### src/rtl/cla_pipe_pkg.sv
// Shared defaults and per-stage record for the pipelined carry-look-ahead adder.
// Optional subtract support is enabled by defining CLA_PIPE_ADDER_SUB_EN.
package cla_pipe_pkg;
   localparam int DEF_WIDTH = 16;
   localparam int DEF_GROUP = 4;

   typedef struct packed {
      logic                 valid;
      logic [DEF_WIDTH-1:0] psum;
      logic [DEF_WIDTH-1:0] a_rem;
      logic [DEF_WIDTH-1:0] b_rem;
      logic                 carry;
      logic                 msb_cin;
   } stage_t;
endpackage

### src/rtl/cla_pipe_adder_group.sv
// Combinational GROUP-bit carry-look-ahead slice; every carry is a flat
// sum-of-products of g/p/ci, so there is no ripple path inside the slice.
module cla_group #(
   parameter int GROUP = 4
) (
   input  logic [GROUP-1:0] a,
   input  logic [GROUP-1:0] b,
   input  logic             ci,
   output logic [GROUP-1:0] s,
   output logic             co,
   output logic             c_msb
);
   logic [GROUP-1:0] g, p;
   logic [GROUP:0]   c;
   logic             term;

   assign g = a & b;
   assign p = a ^ b;

   always_comb begin
      c    = '0;
      term = 1'b0;
      c[0] = ci;
      for (int i = 1; i <= GROUP; i++) begin
         term = ci;
         for (int k = 0; k < i; k++) term = term & p[k];
         c[i] = term;
         for (int j = 0; j < i; j++) begin
            term = g[j];
            for (int k = j + 1; k < i; k++) term = term & p[k];
            c[i] = c[i] | term;
         end
      end
   end

   assign s     = p ^ c[GROUP-1:0];
   assign co    = c[GROUP];
   assign c_msb = c[GROUP-1];
endmodule

### src/rtl/cla_pipe_adder.sv
// Pipelined CLA adder: one GROUP-bit slice per stage, carry registered between
// stages, global stall. Define CLA_PIPE_ADDER_SUB_EN to add the sub input.
module cla_pipe_adder
   import cla_pipe_pkg::*;
#(
   parameter int WIDTH = DEF_WIDTH,
   parameter int GROUP = DEF_GROUP
) (
   input  logic             clk,
   input  logic             rst,
   input  logic             in_valid,
   output logic             in_ready,
   input  logic [WIDTH-1:0] a,
   input  logic [WIDTH-1:0] b,
   input  logic             cin,
`ifdef CLA_PIPE_ADDER_SUB_EN
   input  logic             sub,
`endif
   output logic             out_valid,
   input  logic             out_ready,
   output logic [WIDTH-1:0] sum,
   output logic             cout,
   output logic             ovf
);
   localparam int NSTG = WIDTH / GROUP;

   typedef struct packed {
      logic             valid;
      logic [WIDTH-1:0] psum;
      logic [WIDTH-1:0] a_rem;
      logic [WIDTH-1:0] b_rem;
      logic             carry;
      logic             msb_cin;
   } stg_t;

   logic [WIDTH-1:0] b_eff;
   logic             c_eff;
   logic             advance;
   stg_t             last;

`ifdef CLA_PIPE_ADDER_SUB_EN
   // a - b == a + ~b + 1; cin is ignored while subtracting
   assign b_eff = sub ? ~b : b;
   assign c_eff = sub | cin;
`else
   assign b_eff = b;
   assign c_eff = cin;
`endif

   assign advance = !last.valid | out_ready;

   for (genvar k = 0; k < NSTG; k++) begin : g_stg
      stg_t             prv, nxt, r;
      logic [GROUP-1:0] s;
      logic             co, cm;

      if (k == 0) begin : g_head
         assign prv = '{valid: in_valid, psum: '0, a_rem: a, b_rem: b_eff,
                        carry: c_eff, msb_cin: 1'b0};
      end else begin : g_tail
         assign prv = g_stg[k-1].r;
      end

      cla_group #(.GROUP(GROUP)) u_grp (
         .a     (prv.a_rem[GROUP*k +: GROUP]),
         .b     (prv.b_rem[GROUP*k +: GROUP]),
         .ci    (prv.carry),
         .s     (s),
         .co    (co),
         .c_msb (cm)
      );

      always_comb begin
         nxt                        = prv;
         nxt.psum[GROUP*k +: GROUP] = s;
         nxt.carry                  = co;
         nxt.msb_cin                = cm;
      end

      always_ff @(posedge clk) begin
         if (rst)          r <= '0;
         else if (advance) r <= nxt;
      end
   end

   assign last = g_stg[NSTG-1].r;

   // handshakes are masked while rst is high so nothing transfers in that cycle
   assign in_ready  = advance & !rst;
   assign out_valid = last.valid & !rst;
   assign sum       = last.psum;
   assign cout      = last.carry;
   assign ovf       = last.carry ^ last.msb_cin;
endmodule
### config.mk
export PLATFORM = asap7
export DESIGN_NAME = cla_pipe_adder
export DESIGN_NICKNAME = d
export VERILOG_FILES = /design/src/rtl/cla_pipe_pkg.sv /design/src/rtl/cla_pipe_adder_group.sv /design/src/rtl/cla_pipe_adder.sv
export SDC_FILE = /design/constraint.sdc
export NUM_CORES = 1
export LEC_CHECK = 0
export BUFFER_PORTS_ARGS = -buffer_cell BUFx2_ASAP7_75t_R
export CAP_MARGIN = 0
export CORE_UTILIZATION = 45
export CORNER = TC
export CTS_CLUSTER_DIAMETER = 15
export DETAILED_ROUTE_END_ITERATION = 8
export PLACE_DENSITY = 0.66
export SLEW_MARGIN = 10
export SYNTH_ARGS = -nofsm -noshare
export SYNTH_HDL_FRONTEND = slang
export SYNTH_HIERARCHICAL = 1
export SYNTH_MINIMUM_KEEP_SIZE = 0
export SYNTH_SLANG_ARGS = --single-unit
### constraint.sdc
# times in ps, capacitances in fF
create_clock -name clk -period 250 [get_ports clk]
set_input_delay 25 -clock clk [delete_from_list [all_inputs] [get_ports clk]]
set_output_delay 25 -clock clk [all_outputs]
set_load 1 [all_outputs]
* After elaboration in Yosys (flattened, before gate mapping) *
Index checks and enable logic that the tools add are counted.

operators by class
  bitwise logic cells = 96
  reductions and logical operators = 2

operators by type and width
  operator           number
  1-bit AND          42
  1-bit bitwise OR   41
  4-bit bitwise XOR  8
  4-bit AND          4
  1-bit zero test    2
  1-bit bitwise XOR  1

word-level totals
  bits of input ports = 37
  flip-flop bits (word level) = 145

* Depth between registers and ports, before layout *
Gate-level depths: netlist of the first run.

  word-level depth = 9
  mapped depth = 9
  gate-level depth less buffers = 9

* By module *
The synthesis of the first run kept the hierarchy.

modules (own cells, without submodules)
  module          area an instance (um2)  sequential area each (um2)  instances  cells each
  cla_pipe_adder  65.464                  28.285                      1          450
  cla_group       1.531                   0.000                       4          14

* Least setup slack after synthesis of the first run *
Ideal clock, no wire load.

  path type = flip-flop to flip-flop
  start point = register g_stg[2].r[14] (netlist bit)
  end point = register g_stg[3].r, in the netlist sum[15]
  data required time = 228.4 ps
  stages on the path, launching flop included = 10
  setup slack = -20.9 ps
  arrival time = 249.3 ps
  period minus slack after synthesis = 270.9 ps
  cells stage by stage = DFFHQNx1 -> INVx1 -> MAJx2 -> MAJx2 -> FAx1 -> INVx1 -> FAx1 -> INVx1 -> OAI21x1 -> AOI21x1

on the way
  word-level cells in the longest chain between the ends = 8
  elaborated cells on any way between the ends = 11

ends and longest elaborated chain
  item                             line                        source
  start: declaration               cla_pipe_adder.sv:53        stg_t prv, nxt, r;
  start signal: assignment         cla_pipe_adder.sv:82        else if (advance) r <= nxt;
  4-bit bitwise XOR                cla_pipe_adder_group.sv:18  assign p = a ^ b;
  1-bit AND (3 in a row)           cla_pipe_adder_group.sv:26  for (int k = 0; k < i; k++) term = term & p[k];
  1-bit bitwise OR * (3 in a row)  cla_pipe_adder_group.sv:31  c[i] = c[i] | term;
  via g_stg[3].cm                  cla_pipe_adder.sv:55        logic co, cm;
  4-bit bitwise XOR *              cla_pipe_adder_group.sv:36  assign s = p ^ c[GROUP-1:0];
  via g_stg[3].s[3]                cla_pipe_adder.sv:54        logic [GROUP-1:0] s;
  end signal: assignment           cla_pipe_adder.sv:82
  end: declaration                 cla_pipe_adder.sv:53

The timed path passes the listed nets; every way through them passes the cells marked *.
A chain may end at the register's enable or synchronous reset.

* Worst setup path in the final report of the first run *
Same ends and word-level chain as after synthesis.

==> results_dict.tcl, run 1 <==
set metrics [dict create \
    grt_start_max_net_pins 70 \
    num_vias 4417 \
    dp_hpwl_um 771 \
    yosysTopAreaCellShare_pct 39.5 \
    yosysMostFrequentCell "DFFHQNx1" \
    drv_cap 0 \
    r2r_slack_ps -27 \
    grt_pass1_vias 4344 \
    setup_violations 10 \
    power_mw 1.01 \
    critPathCaptureType "flop" \
    syn-num-nets 555 \
    arrival_ps 331 \
    cts_tree "built" \
    instances_no_fill 703 \
    detail-route-antenna-nets 0 \
    yosys.area.top_type "DFFHQNx1" \
    crit_path_max_fanout 2 \
    coreArea_um2 156 \
    tns_ps -84.4 \
    ios 57 \
    globalplace.congestion 0.536 \
    syn_avg_cell_area_um2 0.141 \
    drt_wl_total_mm 1.17 \
    dr.first_iter.drc_count 121 \
    num_rows 46 \
    fmax_mhz 3600 \
    finClkSkew_ps 5.03 \
    rsz0062_at_grt "yes" \
    slew_headroom_pct 59.6 \
    grt_use_total_pct 7.09 \
    leakagePower_nw 69.7 \
    grt_pass1_wl_mm 1.98 \
    outcome "finished with violations" \
    dp_cells 620 \
    hp-start "b[2]" \
    r2r_start "g_stg[2].r[14]" \
    slowest_stage "DFFHQNx1" \
    h-tree-depth 3 \
    min_period_over_period_pct 111 \
    via_per_inst 6.28 \
    reg2reg_to "sum[15]" \
    crit_chain "INVx2 -> MAJx2 -> MAJx2 -> FAx1 -> INVx1 -> FAx1 -> INVx1 -> OAI21x1 -> AOI21x1" \
    yosysSeqAreaShare_pct 39.5 \
    worst_ep_required_time_ps 304 \
    grt-ovfl-total 0 \
    crit_family "adder cells" \
    start_util_pct 45.8 \
    crit_buf_inv 3 \
    worst_slack_ps -27.4 \
    hold_violations 0 \
    drt_first_pass_iters 4 \
    violations "negative setup slack" \
    clk_latency_ps 68 \
    synth.distinct_cells 18 \
    worstMarginPinSlew_ps 129 \
    cts_buffer_depth 2 \
    start_kind "flop" \
    synthArstFlopShare_pct 0 \
    hold_path_end "g_stg[0].r[36]" \
    reg2reg_depth 9 \
    die-height_um 14.6 \
    antenna_cells 0 \
    cts.sinks 97 \
    die_width_um 14.6 \
    synth_cells 506 \
    p_per_area_nw_per_um2 12000 \
    finalCriticalPeriod_ps 277 \
    nets 655 \
    portBuffers 56 \
    placed_cell_area_um2 75.6 \
    drv_slew 0 \
    synth_top_cells_by_count "97 x DFFHQNx1, 74 x INVx1, 51 x OA21x2, 50 x AOI211x1" \
    clk_pin_slew_ps 32 \
    crit_path_max_incr_delay_ps 62 \
    ys_ff_latch 97 \
    cts_inserted_buffers 9 \
    synth-main-ff-cell "DFFHQNx1" \
    vdd_drop_max_uv 3310 \
    clk_root_buffer_cell "BUFx4" \
    layout-drive-gt1-share_pct 38.0 \
    synthTopCellsByArea "DFFHQNx1 40%, AOI211x1 12%, AOI21x1 7.5%, OAI21x1 7.5%, OA21x2 7.3%" \
    syn_to_final_growth_pct 17.2 \
    min_path_cells 5 \
    wl_per_cell_um 1.67 \
    drc 0 \
    die-area_um2 214 \
    yosys_warnings 36 \
    synth_area_um2 71.6 \
    path_class "reg -> reg" \
    finalInstanceArea_um2 83.9 \
    hold_path.class "in -> reg" \
]
-- registers in the layout, summed over array words and instances, names as in the netlist --
register / count
sum: 16
g_stg.r: 80
cout: 1
-- cell usage in the layout (no fill, tap or decap), types with 7 or more instances in the layout --
cell | netlist | final
FAx1 | 12 | 12
BUFx3 | 8 | 32
XNOR2x1 | 8 | 8
AOI21x1 | 46 | 46
MAJx2 | 8 | 8
BUFx2 | 40 | 108
DFFHQNx1 | 97 | 96
OAI21x1 | 46 | 46
AOI211x1 | 50 | 50
BUFx4 | 0 | 11
OR3x1 | 46 | 46
INVx1 | 74 | 73
OA21x2 | 51 | 51
BUFx6f | 7 | 7
-- worst min-delay path, stage by stage --
cell	delay, ps
BUFx2	17
FAx1	18
INVx1	10
OAI21x1	8
AOI21x1	8
-- per-stage QoR --
| step | worst slack, ps | hold WS, ps | utilization, % |
|---|---|---|---|
| global placement | -23.7 | 46.5 | 48.4 |
| floorplan | -20.9 | 27.8 | - |
| detailed placement | -25.6 | 46.9 | 48.4 |
| CTS | -28.5 | 0.787 | 53.3 |
| global route | -37.1 | 0.315 | 53.7 |
| finish | -27.4 | 3.02 | 53.7 |
-- layer usage --
metal	routed length [um]	vias to the layer above	share of wire [%]	global-route usage (%)
M5	33	0	2.8	2.42
M6	0	0	0	0
M4	71	33	6.0	2.49
M1	-	1844	-	-
M7	0	-	0	0
M2	504	2418	43	16.5
M3	564	122	48	13.3
-- logic make-up after synthesis --
logic type                 synth area share [%]
AOI/OAI and AO/OA                          34.5
buffers and inverters                      12.9
DFF                                        39.5
and+or+nand+nor                            6.07
adders and majority gates                  4.89
xor gates and xnor gates                   2.18
-- worst max path at each step --
stage | cells past startpoint | start | slack [ps] | to
2_1_floorplan | 9 | g_stg[2].r[14] | -21 | sum[15]
6_report | 9 | g_stg[2].r[14] | -27 | sum[15]
5_1_grt | 9 | g_stg[2].r[14] | -37 | sum[15]
3_5_place_dp | 9 | g_stg[2].r[14] | -26 | sum[15]
4_1_cts | 9 | g_stg[2].r[14] | -29 | sum[15]
3_3_place_gp | 9 | g_stg[2].r[14] | -24 | sum[15]
-- area by class of cell --
type | instances | area (um^2)
Clock buffer | 11 | 1.56
Clock inverter | 5 | 1.22
Fill cell | 767 | 72.4
Inverter | 74 | 3.25
Multi-Input combinational cell | 271 | 34.1
Sequential cell | 97 | 28.3
Tap cell | 92 | 2.68
Timing Repair Buffer | 153 | 12.8
-- report_power, final --
group | total, mW | switching (mW) | internal (mW)
sequential | 0.510 | 0.0174 | 0.493
clock | 0.314 | 0.177 | 0.137
combinational | 0.183 | 0.0944 | 0.0882
-- what timing repair did --
action / CTS / global route
resized for setup: 6 / 2
gates cloned: 1 / 1
pin swaps: 2 / 8
setup endpoints to repair: 6 / 9
setup buffers: 5 / 5
hold endpoints to repair: 37 / 1
hold buffers: 55 / 1
Note: power is estimated with default switching activity, not from simulation.
==> run 2, diff against run 1 <==
CORE_ASPECT_RATIO = 0.6   (was not set)
==> run 2 against run 1 <==
Compared with the run above: the flow still finishes with violations (negative setup slack); core utilization increased by 0.34 points; combinational power barely moved; critical path type unchanged; largest power group unchanged; count of clock-buffer cells in the layout is 2 higher.
==> results_dict.tcl, run 2 (synthesized netlist as in run 1, its figures left out) <==
set metrics [dict create \
    finalInstanceArea_um2 83.0 \
    clk_pin_slew_ps 31 \
    reg2reg_depth 9 \
    antenna_cells 0 \
    dr.first_iter.drc_count 117 \
    clk_latency_ps 67 \
    power_switching_uw 282 \
    drt_wl_total_mm 1.23 \
    nets 651 \
    slew_headroom_pct 36.2 \
    ios 57 \
    grt_start_max_net_pins 94 \
    globalplace.congestion 0.546 \
    top_register "g_stg.r" \
    coreArea_um2 154 \
    grt_pass1_vias 4242 \
    drv_slew 0 \
    instances_no_fill 677 \
    power_frac_comb_pct 17.2 \
    worst_slack_ps -34.2 \
    drt_first_pass_iters 4 \
    h-tree-depth 3 \
    grt-ovfl-total 0 \
    violations "negative setup slack" \
    largest_register_ffs 80 \
    die-area_um2 215 \
    clk_root_buffer_cell "BUFx4" \
    rsz0062_at_grt "yes" \
    worst_ep_required_time_ps 303 \
    start_kind "flop" \
    hold_violations 0 \
    finClkSkew_ps 4.66 \
    start_util_pct 46.6 \
    r2r_slack_ps -34 \
    p_int_uw 781 \
    min_period_over_period_pct 114 \
    crit_path_max_fanout 2 \
    cts.sinks 97 \
    reg2reg_to "sum[15]" \
    drv_cap 0 \
    vdd_drop_max_uv 4690 \
    hold_path.class "in -> reg" \
    dp_hpwl_um 790 \
    power_mw 1.06 \
    outcome "finished with violations" \
    die_width_um 18.3 \
    p_sw_share_pct 26.5 \
    hp-start "rst" \
    num_vias 4443 \
    syn_to_final_growth_pct 15.9 \
    cts_inserted_buffers 9 \
    worstMarginPinSlew_ps 204 \
    fmax_mhz 3520 \
    placed_cell_area_um2 74.7 \
    cts_buffer_depth 2 \
    wl_per_cell_um 1.82 \
    portBuffers 56 \
    crit_end "sum[15]" \
    finalCriticalPeriod_ps 284 \
    p_per_area_nw_per_um2 12800 \
    drc 0 \
    pwr-share-seq_pct 48.1 \
    detail-route-antenna-nets 0 \
    leakagePower_nw 70.7 \
    power_frac_clock_pct 34.7 \
    grt_use_total_pct 7.21 \
    critPathCaptureType "flop" \
    layout_commonest_cell "BUFx2" \
    layout-drive-gt1-share_pct 37.7 \
    final_cell_mix "107 x BUFx2, 96 x DFFHQNx1, 72 x INVx1, 51 x OA21x2, 50 x AOI211x1" \
    dp_cells 595 \
    setup_violations 5 \
    arrival_ps 337 \
    die-height_um 11.8 \
    num_rows 35 \
    path_class "reg -> reg" \
    grt_pass1_wl_mm 2.04 \
    r2r_start "g_stg[2].r[14]" \
    via_per_inst 6.56 \
    cts_tree "built" \
    startpoint "g_stg[2].r[14]" \
]
run 2: cell count changes in the layout (fill, tap and decap cells not counted), sizes merged:
| cell | change |
|---|---|
| INV | +1 |
| CKINVDC | -3 |
| BUF | -2 |
run 2: final cells by class:
cell class,count,area (um^2)
fillers,764,70.6
multi-input cells,271,34.1
clock inverters,3,0.350
repair buffers,149,12.6
well taps,70,2.04
flip-flops and latches,97,28.3
clock buffers,13,2.35
inverters,74,3.27
run 2: how the worst min path moves through the flow:
stage | endpoint | cells past startpoint
floorplan | g_stg[0].r[10] | 2
global placement | g_stg[0].r[8] | 3
detailed placement | g_stg[0].r[7] | 3
CTS | g_stg[0].r[32] | 2
global route | g_stg[0].r[14] | 5
finish | g_stg[0].r[32] | 2
run 2: through the flow:
| step | worst slack [ps] | utilization (%) | setup TNS [ps] | hold slack (ps) |
|---|---|---|---|---|
| 3_3_place_gp | -27.7 | 48.6 | -66.9 | 46.6 |
| 2_1_floorplan | -20.9 | - | -44.0 | 27.8 |
| 5_1_grt | -45.2 | 54.0 | -158 | 0.192 |
| 3_5_place_dp | -31.0 | 48.6 | -80.7 | 46.8 |
| 4_1_cts | -34.9 | 53.6 | -104 | 0.458 |
| 6_report | -34.2 | 54.0 | -93.4 | 1.35 |
run 2: routing by layer:
layer	GRT usage [%]	vias to the layer above	wire length, um
M7	0	-	0
M6	0	0	0
M5	1.80	0	31
M4	2.50	32	72
M3	13.0	152	561
M2	18.0	2424	566
M1	-	1835	-
run 2: timing repair:
| action | 4_1_cts | 5_1_grt |
|---|---|---|
| pin swaps | 0 | 11 |
| hold endpoints to repair | 27 | 1 |
| hold buffers | 54 | 1 |
| setup buffers | 5 | 4 |
| resized for setup | 4 | 8 |
| setup endpoints to repair | 6 | 17 |
| gates cloned | 2 | 0 |
run 2: critical path, stage by stage (launching register included):
cell      delay [ps]
DFFHQNx1          59
INVx1             16
MAJx2             32
MAJx2             30
FAx1              21
INVx1             23
FAx1              43
INVx1             17
OAI21x1           14
AOI21x1           14
run 2: power by group through the flow:
| stage | combinational, mW | clock, mW | sequential [mW] |
|---|---|---|---|
| after CTS | 0.183 | 0.373 | 0.511 |
| after floorplan | 0.144 | 0 | 0.527 |
| after global routing | 0.193 | 0.386 | 0.512 |
| after detailed placement | 0.164 | 0 | 0.530 |
| final | 0.183 | 0.369 | 0.511 |
| after global placement | 0.163 | 0 | 0.530 |
